$ cat config.mk
export PLATFORM = asap7
export DESIGN_NAME = labs_search_sched
export DESIGN_NICKNAME = d
export VERILOG_FILES = /design/src/rtl/labs_search_sched.sv
export SDC_FILE = /design/constraint.sdc
export NUM_CORES = 1
export LEC_CHECK = 0
export ABC_AREA = 1
export BUFFER_PORTS_ARGS = -buffer_cell BUFx2_ASAP7_75t_R
export CAP_MARGIN = 0
export CELL_PAD_IN_SITES_DETAIL_PLACEMENT = 0
export CELL_PAD_IN_SITES_GLOBAL_PLACEMENT = 2
export CORE_MARGIN = 1
export CORE_UTILIZATION = 37
export CORNER = TC
export DETAILED_ROUTE_END_ITERATION = 8
export PLACE_DENSITY_LB_ADDON = 0.1
export SLEW_MARGIN = 20
export SYNTH_ARGS = -nofsm -noshare
export SYNTH_HDL_FRONTEND = slang
export SYNTH_SLANG_ARGS = --single-unit
$ cat constraint.sdc
# times in ps, capacitances in fF
create_clock -name wb_clk_i -period 931 [get_ports wb_clk_i]
set_input_delay 279.3 -clock wb_clk_i [delete_from_list [all_inputs] [get_ports wb_clk_i]]
set_output_delay 279.3 -clock wb_clk_i [all_outputs]
set_load 2 [all_outputs]
$ cat src/rtl/labs_search_sched.sv
// Search scheduler: issues a contiguous range of candidate sequences to a pool of
// energy units over valid/ready and keeps the minimum-energy sequence seen.
module labs_search_sched #(
  parameter int SEQ_WIDTH      = 64,
  parameter int E_WIDTH        = 20,
  parameter int PARALLEL_UNITS = 2,
  parameter int CNT_WIDTH      = 32
) (
  input  logic                                wb_clk_i,
  input  logic                                wb_rst_i,
  input  logic                                start,
  input  logic                                abort,
  input  logic [SEQ_WIDTH-1:0]                seq_base,
  input  logic [CNT_WIDTH-1:0]                num_seqs,
  output logic                                busy,
  output logic                                done,
  output logic                                aborted,
  output logic [SEQ_WIDTH-1:0]                best_seq,
  output logic [E_WIDTH-1:0]                  best_e,
  output logic [CNT_WIDTH-1:0]                evaluated,
  output logic [PARALLEL_UNITS-1:0]           u_valid,
  input  logic [PARALLEL_UNITS-1:0]           u_ready,
  output logic [SEQ_WIDTH*PARALLEL_UNITS-1:0] u_seq,
  input  logic [PARALLEL_UNITS-1:0]           u_res_valid,
  input  logic [E_WIDTH*PARALLEL_UNITS-1:0]   u_res_e
);

  localparam int PTR_W = (PARALLEL_UNITS > 1) ? $clog2(PARALLEL_UNITS) : 1;

  typedef enum logic [1:0] {IDLE = 2'd0, RUN = 2'd1, DRAIN = 2'd2} state_t;
  typedef enum logic [1:0] {FREE = 2'd0, PEND = 2'd1, INFL = 2'd2} unit_t;

  state_t               state, state_d;
  unit_t                unit_st   [PARALLEL_UNITS];
  unit_t                unit_st_d [PARALLEL_UNITS];
  logic [SEQ_WIDTH-1:0] seq_r     [PARALLEL_UNITS];
  logic [SEQ_WIDTH-1:0] seq_d     [PARALLEL_UNITS];
  logic [CNT_WIDTH-1:0] remaining, remaining_d;
  logic [SEQ_WIDTH-1:0] next_seq, next_seq_d;
  logic [PTR_W-1:0]     rr_ptr, rr_ptr_d;
  logic                 busy_d, done_d, aborted_d;
  logic [SEQ_WIDTH-1:0] best_seq_d;
  logic [E_WIDTH-1:0]   best_e_d;
  logic [CNT_WIDTH-1:0] evaluated_d;
  logic [CNT_WIDTH-1:0] acc_cnt;
  logic [E_WIDTH-1:0]   cand_e;
  logic [SEQ_WIDTH-1:0] cand_seq;
  logic                 all_free;
  logic                 issued;
  int                   tgt;

  function automatic int wrap_idx(input logic [PTR_W-1:0] base, input int k);
    return (int'(base) + k) % PARALLEL_UNITS;
  endfunction

  always_comb begin
    state_d     = state;
    remaining_d = remaining;
    next_seq_d  = next_seq;
    rr_ptr_d    = rr_ptr;
    busy_d      = busy;
    done_d      = done;
    aborted_d   = aborted;
    best_seq_d  = best_seq;
    best_e_d    = best_e;
    acc_cnt     = '0;
    cand_e      = best_e;
    cand_seq    = best_seq;
    all_free    = 1'b1;
    issued      = 1'b0;
    tgt         = 0;
    for (int i = 0; i < PARALLEL_UNITS; i++) begin
      unit_st_d[i] = unit_st[i];
      seq_d[i]     = seq_r[i];
    end

    // Handshakes, abort cancellation and result retirement; scanning in index
    // order with a strict compare makes the lowest index win energy ties.
    for (int i = 0; i < PARALLEL_UNITS; i++) begin
      if (unit_st[i] == PEND) begin
        if (u_ready[i])
          unit_st_d[i] = INFL;
        else if (state == RUN && abort)
          unit_st_d[i] = FREE;
      end else if (unit_st[i] == INFL && u_res_valid[i]) begin
        unit_st_d[i] = FREE;
        acc_cnt      = acc_cnt + CNT_WIDTH'(1);
        if (state == RUN && u_res_e[i*E_WIDTH +: E_WIDTH] < cand_e) begin
          cand_e   = u_res_e[i*E_WIDTH +: E_WIDTH];
          cand_seq = seq_r[i];
        end
      end
    end

    // Round-robin issue; a unit freed by this cycle's result is eligible.
    if (state == RUN && !abort && remaining != '0) begin
      for (int k = 0; k < PARALLEL_UNITS; k++) begin
        if (!issued && unit_st_d[wrap_idx(rr_ptr, k)] == FREE) begin
          issued = 1'b1;
          tgt    = wrap_idx(rr_ptr, k);
        end
      end
      if (issued) begin
        unit_st_d[tgt] = PEND;
        seq_d[tgt]     = next_seq;
        rr_ptr_d       = PTR_W'((tgt + 1) % PARALLEL_UNITS);
        next_seq_d     = next_seq + SEQ_WIDTH'(1);
        remaining_d    = remaining - CNT_WIDTH'(1);
      end
    end

    for (int i = 0; i < PARALLEL_UNITS; i++)
      if (unit_st_d[i] != FREE) all_free = 1'b0;

    evaluated_d = evaluated + acc_cnt;
    if (state == RUN) begin
      best_e_d   = cand_e;
      best_seq_d = cand_seq;
    end

    case (state)
      IDLE: begin
        if (start) begin
          done_d      = 1'b0;
          aborted_d   = 1'b0;
          best_e_d    = '1;
          best_seq_d  = '0;
          evaluated_d = '0;
          remaining_d = num_seqs;
          next_seq_d  = seq_base;
          if (num_seqs == '0) begin
            done_d = 1'b1;
          end else begin
            busy_d  = 1'b1;
            state_d = RUN;
          end
        end
      end
      RUN: begin
        if (abort) begin
          state_d = DRAIN;
        end else if (remaining == '0 && all_free) begin
          state_d = IDLE;
          busy_d  = 1'b0;
          done_d  = 1'b1;
        end
      end
      DRAIN: begin
        if (all_free) begin
          state_d   = IDLE;
          busy_d    = 1'b0;
          done_d    = 1'b1;
          aborted_d = 1'b1;
        end
      end
      default: state_d = IDLE;
    endcase
  end

  always_ff @(posedge wb_clk_i) begin
    if (wb_rst_i) begin
      state     <= IDLE;
      remaining <= '0;
      next_seq  <= '0;
      rr_ptr    <= '0;
      busy      <= 1'b0;
      done      <= 1'b0;
      aborted   <= 1'b0;
      best_seq  <= '0;
      best_e    <= '1;
      evaluated <= '0;
      for (int i = 0; i < PARALLEL_UNITS; i++) begin
        unit_st[i] <= FREE;
        seq_r[i]   <= '0;
      end
    end else begin
      state     <= state_d;
      remaining <= remaining_d;
      next_seq  <= next_seq_d;
      rr_ptr    <= rr_ptr_d;
      busy      <= busy_d;
      done      <= done_d;
      aborted   <= aborted_d;
      best_seq  <= best_seq_d;
      best_e    <= best_e_d;
      evaluated <= evaluated_d;
      for (int i = 0; i < PARALLEL_UNITS; i++) begin
        unit_st[i] <= unit_st_d[i];
        seq_r[i]   <= seq_d[i];
      end
    end
  end

  for (genvar g = 0; g < PARALLEL_UNITS; g++) begin : g_out
    assign u_valid[g]                       = (unit_st[g] == PEND);
    assign u_seq[g*SEQ_WIDTH +: SEQ_WIDTH]  = seq_r[g];
  end

endmodule

==> reports/metrics.cfg, run 1 <==
[detailed_routing]
wl_m3_um=3790
via_count=22611
drtAntennaViolNets=0
drcViolationCount=0
drtIter0Drc=374
m4_length_um=593
dr.pass1.iters=4
wl_per_cell_um=2.595
vias_per_cell=7.210
wl_um=8138
wl_m2_um=3487

[logic_synthesis]
yosysTopAreaCell=DFFHQNx1
yosysMostFrequentCell=INVx1
ys_seq_area_share_pct=33.05
synth-xor-area-share_pct=4.627
syn_area_sq_um=308.8
ys_warn_count=1
ys_seq_elements=350
synth_ff_type=DFFHQNx1
synth_top_cells_by_count=INVx1, DFFHQNx1, OA21x2, NAND2x1, NOR2x1
synth_cells=2538
syn_avg_cell_area_sq_um=0.1217
synthAdderAreaFrac_pct=0.1700
synth_comb_area_leader=simple AND/OR/NAND/NOR gates
synth-simple-area-share_pct=27.91
synth_nets=2682
synthArstFlopShare_pct=0
synth_compound_area_share_pct=24.50
synth_cell_types=41
post-synth-top-area-fraction_pct=33.05
synthTopCellsByArea=DFFHQNx1, OA21x2, NOR2x2

[job]
max-cap-violations=0

[timing]
fmax_mhz=1282
worst_pin_slew_ps=271.8
final_max_slew_viol_count=0
setup_viol_count_final=0
fin_worst_skew_ps=10.72
rsz0062_at_grt=no
min_period_ps=780.2
final-hold-violation-count=0
tns_ps=0
fin_crit_sh_pct=83.81
relSlewSlack_pct=15.08

[global_route]
grt_start_max_net_pins=146
globalRouteTotalUtil_pct=9.991
grt_pass1_vias=21001
gr-total-overflow=0
grt_first_pass_wirelength_um=12170

[floorplanning]
start_util_pct=37.42
core_region_area_sq_um=825.3
row_count=106
die_h_um=30.89
ios=393
dieArea_sq_um=954.2
chipWidth_um=30.89

[layout]
syn2layout_area_growth_pct=12.37
num_antenna_cells=0
final_layout_size_suffix_gt1_share_pct=39.44
stdcell_count=3136
nets=2999

[place]
place_inst=3095
port_buffers=392
hpwl_um=6078
gp_congestion=0.5647

[pwr]
max-vdd-ir-drop_mv=1.463
power.density_mw_per_mm2=3161
leakagePower_uw=0.3413

[setup_path]
critPathKind=input port to flop
r2r-end=best_seq[38]
crit_start=u_res_e[9]
reg2regPathDepth=21
cp_cell_sequence=BUFx2 > INVx1 > NAND2x1 > AND3x1 > NAND2x1 > INVx1 > AOI21x1 > OAI21x1 > BUFx3 > NOR2x1 > OAI21x1 > NAND2x1 > NAND2x1 > NOR2x1 > NAND2x1 > NOR2x1 > OAI21x1 > NAND2x1 > AOI21x1 > BUFx6f > OAI21x1 > NOR2x2
cp_max_fo=44
cpPeakStageDelay_ps=52
worst_path_max_delay_cell=BUFx3
r2r_slack_ps=281
cp-end-kind=flop
worst_ep_arrival_time_ps=859
start_kind=input port
rr_startpoint=best_e[4]
cp.required_ps=1010
cp_common_cell=NAND2x1

[clock_tree]
cts_sinks=350
cts-root-buf=BUFx8
numCtsBuffers=22
insertion_delay_ps=102
cts_hold_buf=0
clockBufferDepth=3
cts_setup_buffers=0
cts_resized=0
cts_tree=built
h-tree-depth=1
path_clk_slew_ps=16

[status]
outcome=finished, final reports clean

[worst_hold_path]
hold_path.class=flop to flop
hold-path-endpoint=evaluated[5]
min-delay-start=evaluated[5]
holdPathStages=1

-- sequential cells by signal, indices dropped and copies added (netlist names) --
register and flops:
seq_r 128, best_seq 64, next_seq 64, evaluated 32, remaining 32, best_e 20, unit_st 4, state 2
aborted 1, busy 1, done 1, rr_ptr 1
-- metrics by stage --
step	instance area, sq um	worst slack, ps	hold slack, ps	util, %	total power (uW)
after floorplan	308.8	177.6	51.38	-	706.9
after global placement	337.0	83.82	53.40	40.84	758.9
after detailed placement	337.0	76.30	53.58	40.84	758.8
after CTS	346.1	183.8	53.57	41.94	1107
after global routing	347.0	139.0	56.43	42.05	1132
final	347.0	150.8	54.16	42.05	1097
-- cell usage in the layout (no fill, tap or decap), types with 16 or more instances in the layout --
master | synthesis | routed
BUFx3 | 7 | 17
NOR2x1 | 194 | 194
AND3x1 | 100 | 100
AND2x2 | 53 | 53
BUFx16f | 0 | 19
NAND3x1 | 19 | 19
INVx1 | 406 | 402
DFFHQNx1 | 350 | 350
BUFx2 | 107 | 396
OAI21x1 | 142 | 142
XOR2x2 | 73 | 73
OR4x1 | 16 | 16
NOR2x2 | 130 | 130
OA211x2 | 78 | 78
AND4x1 | 32 | 32
NAND2x1 | 212 | 212
AO21x1 | 121 | 121
NAND2x2 | 33 | 33
AOI21x1 | 94 | 94
OA21x2 | 253 | 253
-- layer usage --
layer / track usage [%] / part of all wire [%]
M6: 0 / 0.037
M5: 1.966 / 3.2
M7: 0 / 0
M3: 19.69 / 47
M2: 24.40 / 43
M4: 2.613 / 7.3
-- critical path, delay by kind of cell --
family | cells | cell delay, ps
AND/OR/NAND/NOR | 11 | 209
buffers and inverters | 5 | 139
AO/OA/AOI/OAI | 6 | 155
-- where the power goes --
part / switching [uW] / internal [uW] / total (uW)
clock network: 171 / 183 / 354
logic: 123 / 102 / 225
registers: 24.8 / 493 / 518
total: 319 / 778 / 1100
-- worst max-delay path by stage --
stage	endpoint	slack (ps)	cells past startpoint
2_1_floorplan	best_e[15]	178	19
3_3_place_gp	best_seq[43]	84	22
3_5_place_dp	best_seq[43]	76	22
4_1_cts	best_seq[43]	184	22
5_1_grt	best_seq[43]	139	22
6_report	best_seq[38]	151	22
-- cell families after synthesis --
logic type,Yosys count
xor gates and xnor gates,89
buffers and inverters,550
AOI/OAI and AO/OA,709
and+or+nand+nor,836
DFF,350
adders and majority gates,4
-- cell type report --
| type | count | area [sq um] |
|---|---|---|
| clock inverters | 6 | 1.035 |
| fillers | 4346 | 478.3 |
| repair buffers | 421 | 32.57 |
| multi-input cells | 1638 | 176.7 |
| inverters | 422 | 18.84 |
| well taps | 266 | 7.757 |
| flip-flops and latches | 350 | 102.1 |
| clock buffers | 33 | 8.077 |
No activity file was read; power rests on OpenSTA's default activity.
==> inputs of run 2 (changes only) <==
- CORE_UTILIZATION: 37 -> 33
- clock period: 931 -> 706 ps (I/O delays scaled with it)
==> reports/metrics.cfg, run 2 (synthesized netlist as in run 1, its figures left out) <==
[status]
outcome=finished, final reports clean

[pwr]
leakagePower_uw=0.3533  ; +3.5%
max-vdd-ir-drop_mv=1.970  ; +35%
power.total_uw=1467  ; +34%
power.density_mw_per_mm2=4165  ; +32%

[clock_tree]
insertion_delay_ps=100  ; -2 ps
cts_sinks=350  ; unchanged
cts_tree=built
h-tree-depth=1  ; unchanged
cts_setup_buffers=0  ; unchanged
cts_resized=0  ; unchanged
cts-root-buf=BUFx8
clockBufferDepth=3  ; unchanged
numCtsBuffers=23  ; +4.5%
cts_hold_buf=0  ; unchanged
path_clk_slew_ps=15  ; about the same

[floorplanning]
die_h_um=32.59  ; +5.5%
start_util_pct=33.12  ; -4.3 points
dieArea_sq_mm=0.001062  ; +11%
chipWidth_um=32.59  ; +5.5%
row_count=113  ; +6.6%
core_region_area_sq_um=932.5  ; +13%
ios=393  ; unchanged

[job]
max-cap-violations=0  ; unchanged

[setup_path]
cp_max_fo=13  ; -70%
critPathKind=input port to flop
start_kind=input port
crit_start=u_res_e[19]
rr_startpoint=state[0]
cp.required_ps=791  ; -219 ps
worst_ep_arrival_time_ps=693  ; -167 ps
cp-endpoint=best_e[4]
reg2regPathDepth=15  ; -29%
r2r_slack_ps=148  ; -134 ps
r2r-end=next_seq[60]
cp-end-kind=flop

[layout]
syn2layout_area_growth_pct=14.08
final_layout_size_suffix_gt1_share_pct=40.30  ; +0.85 points
n_fill_cell=4857  ; +12%
top_regs=seq_r (128), best_seq (64), next_seq (64)
final_common_cell=INVx1
num_antenna_cells=0  ; unchanged
nets=3041  ; +1.4%
stdcell_count=3194  ; +1.8%
layout_common_cells=INVx1, BUFx2, DFFHQNx1
largest_reg_flops=128  ; unchanged
regMostFlops=seq_r

[worst_hold_path]
hold_path.class=flop to flop
holdPathStages=1  ; unchanged

[timing]
final-hold-violation-count=0  ; unchanged
relSlewSlack_pct=17.11  ; +2.0 points
fmax_mhz=1644
tns_ps=0  ; unchanged
min_period_ps=608.1
rsz0062_at_grt=no
final_max_slew_viol_count=0  ; unchanged
fin_worst_skew_ps=13.18  ; +2.460 ps
worst_pin_slew_ps=265.2  ; -6.519 ps
setup_viol_count_final=0  ; unchanged
fin_crit_sh_pct=86.14

[global_route]
globalRouteTotalUtil_pct=9.360  ; -0.63 points
grt_first_pass_wirelength_um=12560  ; +3.2%
grt_pass1_vias=21272  ; +1.3%
gr-total-overflow=0  ; unchanged
grt_start_max_net_pins=129  ; -12%

[detailed_routing]
via_count=22794  ; +0.81%
wl_m2_um=3622  ; +3.9%
drtAntennaViolNets=0  ; unchanged
wl_um=8532  ; +4.8%
wl_per_cell_um=2.671  ; +2.9%
drcViolationCount=0  ; unchanged
wl_m3_um=4062  ; +7.2%
drtIter0Drc=324  ; -13%
m4_length_um=525  ; -11%
vias_per_cell=7.137  ; -1.0%
dr.pass1.iters=4  ; unchanged

[place]
hpwl_um=6452  ; +6.2%
gp_congestion=0.5799  ; +2.7%
port_buffers=392  ; unchanged
place_inst=3154  ; +1.9%

-- run 2: area by class of cell --
class / instances / area [sq um] / area share (%)
inverter: 422 / 18.84 / 5.347
clock inverter: 7 / 0.8165 / 0.2317
multi-input combinational: 1638 / 176.7 / 50.15
sequential: 350 / 102.1 / 28.97
clock buffer: 32 / 8.515 / 2.417
timing repair buffer: 462 / 37.15 / 10.54
tap: 283 / 8.252 / 2.342
-- run 2: worst min path at each step --
stage,start,to,slack [ps]
final,evaluated[5],evaluated[5],52
after global routing,evaluated[5],evaluated[5],56
after CTS,evaluated[5],evaluated[5],53
after detailed placement,evaluated[5],evaluated[5],53
after global placement,evaluated[5],evaluated[5],53
after floorplan,evaluated[5],evaluated[5],51
-- run 2: through the flow --
step | instance area [sq um] | hold WS, ps | setup slack [ps] | utilization [%]
2_1_floorplan | 308.8 | 51.38 | 20.09 | -
3_5_place_dp | 342.5 | 52.86 | 6.411 | 36.73
3_3_place_gp | 342.5 | 53.03 | 7.502 | 36.73
4_1_cts | 351.9 | 52.91 | 108.2 | 37.73
6_report | 352.3 | 52.32 | 97.86 | 37.78
5_1_grt | 352.3 | 55.72 | 80.61 | 37.78
-- run 2: critical path, stage by stage --
cell and delay (ps):
BUFx2 18, INVx1 17, NAND2x2 16, NAND2x2 15, NOR2x2 13, BUFx3 21
AOI21x1 13, NAND2x1 12, AOI21x1 19, OAI21x1 18, BUFx6f 29, NOR2x1 20
OAI21x1 17, NAND2x1 22, NOR2x1 22, NAND2x2 17, NOR2x1 15, NAND2x1 13
AOI21x1 12, OAI21x1 24, NAND2x2 16, BUFx6f 23, BUFx6f 28, AOI21x1 27
NAND2x2 12
-- run 2: report_power, final --
part | internal, uW | switching (uW) | leakage (uW)
Clock | 256 | 227 | 0.0139
Combinational | 136 | 164 | 0.262
Sequential | 651 | 32.8 | 0.0774
-- run 2: layer usage --
layer	vias to the layer above	track usage (%)	share of wire [%]
M2	12621	22.27	42
M5	4	2.233	3.8
M6	0	0	0
M3	983	18.99	48
M1	8897	-	-
M7	-	0	0
M4	289	1.986	6.2
==> inputs of run 3 (changes only) <==
- BUFFER_PORTS_ARGS: -buffer_cell BUFx2_ASAP7_75t_R -> -buffer_cell BUFx3_ASAP7_75t_R
- CORE_ASPECT_RATIO: default -> 0.9
==> reports/metrics.cfg, run 3 (synthesized netlist as in run 1, its figures left out) <==
[global_route]
gr-total-overflow=0  ; unchanged
globalRouteTotalUtil_pct=9.380  ; +0.020 points
grt_start_max_net_pins=129  ; unchanged
grt_first_pass_wirelength_um=12590  ; +0.24%
grt_pass1_vias=21244  ; -0.13%

[detailed_routing]
wl_per_cell_um=2.662  ; -0.33%
via_count=22988  ; +0.85%
drtIter0Drc=338  ; +4.3%
wl_m3_um=3875  ; -4.6%
drtAntennaViolNets=0  ; unchanged
dr.pass1.iters=4  ; unchanged
drcViolationCount=0  ; unchanged
wl_um=8525  ; about the same
wl_m2_um=3815  ; +5.3%
vias_per_cell=7.179  ; +0.60%
m4_length_um=517  ; -1.5%

[place]
post_dp_cell_area_sq_um=350.3  ; +2.3%
gp_congestion=0.5589  ; -3.6%
hpwl_um=6527  ; +1.2%
port_buffers=392  ; unchanged
place_ws_ps=-0.9149  ; -7.326 ps

[timing]
min_period_ps=606.4  ; -1.700 ps
worst_pin_slew_ps=265.2  ; -0.08790 ps
rsz0062_at_grt=no
fmax_mhz=1649  ; +0.28%
setup_viol_count_final=0  ; unchanged
final-hold-violation-count=0  ; unchanged
fin_crit_sh_pct=85.90  ; -0.24 points
worst_slack_ps=99.56  ; +1.700 ps
fin_worst_skew_ps=12.72  ; -0.4609 ps
final_max_slew_viol_count=0  ; unchanged
hold_ws_ps=54.26  ; +1.937 ps
relSlewSlack_pct=17.14  ; +0.027 points

[status]
outcome=finished, final reports clean

[clock_tree]
insertion_delay_ps=100  ; about the same
path_clk_slew_ps=17  ; about the same
h-tree-depth=1  ; unchanged
cts_setup_buffers=0  ; unchanged
cts-root-buf=BUFx8
cts_hold_buf=0  ; unchanged
cts_tree=built
numCtsBuffers=22  ; -4.3%
cts_resized=0  ; unchanged
cts_sinks=350  ; unchanged
clockBufferDepth=3  ; unchanged

[floorplanning]
core_region_area_sq_um=929.8  ; -0.29%
start_util_pct=33.21  ; +0.097 points
die_h_um=31.02  ; -4.8%
row_count=107  ; -5.3%
ios=393  ; unchanged
dieArea_sq_mm=0.001062  ; about the same
chipWidth_um=34.25  ; +5.1%

[layout]
nets=3066  ; +0.82%
layout_common_cells=BUFx3, INVx1, DFFHQNx1
regMostFlops=seq_r
syn2layout_area_growth_pct=16.29
fin_util_pct=38.63  ; +0.84 points
final_common_cell=BUFx3
num_antenna_cells=0  ; unchanged
n_fill_cell=4754  ; -2.1%
largest_reg_flops=128  ; unchanged
final_layout_size_suffix_gt1_share_pct=40.76  ; +0.47 points
postLayoutCellArea_sq_um=359.1  ; +1.9%
top_regs=seq_r (128), best_seq (64), next_seq (64)

[setup_path]
cp.required_ps=783  ; -7 ps
worst_ep_arrival_time_ps=684  ; -9 ps
critPathKind=input port to flop
reg2regPathDepth=22  ; +7
start_kind=input port
cp_max_fo=11  ; -2
cp-end-kind=flop

[pwr]
max-vdd-ir-drop_mv=2.172  ; +10%
leakagePower_uw=0.3773  ; +6.8%
power.density_mw_per_mm2=4075  ; -2.2%

[job]
max-cap-violations=0  ; unchanged

[worst_hold_path]
holdPathStages=1  ; unchanged
hold_path.class=flop to flop

[run 3: cell types whose count changed in the layout (fill, tap and decap cells not counted), sizes merged]
cell  before  now
BUF      494  520
INV      428  425
[run 3: worst paths after layout]
path / from / endpoint / slack (ps)
worst max-delay path: u_res_e[19] / best_seq[19] / 100
worst min-delay path: evaluated[5] / evaluated[5] / 54
worst max register to register: best_e[4] / best_seq[40] / 151
worst min register to register: evaluated[5] / evaluated[5] / 54
[run 3: critical path, cell delays in order]
cell     delay [ps]
BUFx3            16
INVx1            18
NAND2x2          17
NAND2x2          15
NOR2x2           16
INVx2            12
NOR2x2           16
NAND3x2          23
INVx3            15
OAI21x1          13
BUFx6f           27
AOI21x1          22
OAI21x1          25
INVx1            14
AOI21x1          18
INVx1            14
OAI21x1          10
AOI21x1          13
AOI21x1          15
OAI21x1          17
NAND2x2          28
BUFx3            29
BUFx6f           28
NOR2x2           19
NOR2x2           11
[run 3: per-stage QoR]
| step | power, uW | instances | setup TNS [ps] |
|---|---|---|---|
| finish | 1463 | 3202 | 0 |
| global route | 1508 | 3202 | 0 |
| CTS | 1478 | 3202 | 0 |
| detailed placement | 1018 | 3166 | -2.381 |
| global placement | 1018 | 3166 | 0 |
| floorplan | 932.0 | 2538 | 0 |
[run 3: where the power goes]
| part | internal (uW) | total [uW] | leakage (uW) | switching (uW) |
|---|---|---|---|---|
| clock network | 245 | 467 | 0.0132 | 223 |
| logic | 148 | 313 | 0.287 | 165 |
| registers | 651 | 683 | 0.0774 | 32.8 |
| total | 1040 | 1460 | 0.377 | 420 |
[run 3: layout make-up]
class / instances / area (sq um) / share of cell area, %
inverter: 422 / 18.84 / 5.245
sequential: 350 / 102.1 / 28.42
timing repair buffer: 488 / 44.91 / 12.50
multi-input combinational: 1638 / 176.7 / 49.20
tap: 268 / 7.815 / 2.176
clock buffer: 32 / 8.194 / 2.282
clock inverter: 4 / 0.6415 / 0.1786
[run 3: metal layers]
layer  vias up  part of all wire, %  global-route usage [%]
M1        8946                    -                       -
M2       12679                   45                   23.57
M3        1097                   45                   18.19
M4         266                  6.1                   1.891
M5           0                  3.7                   2.007
M6           0                    0                       0
M7           -                    0                       0
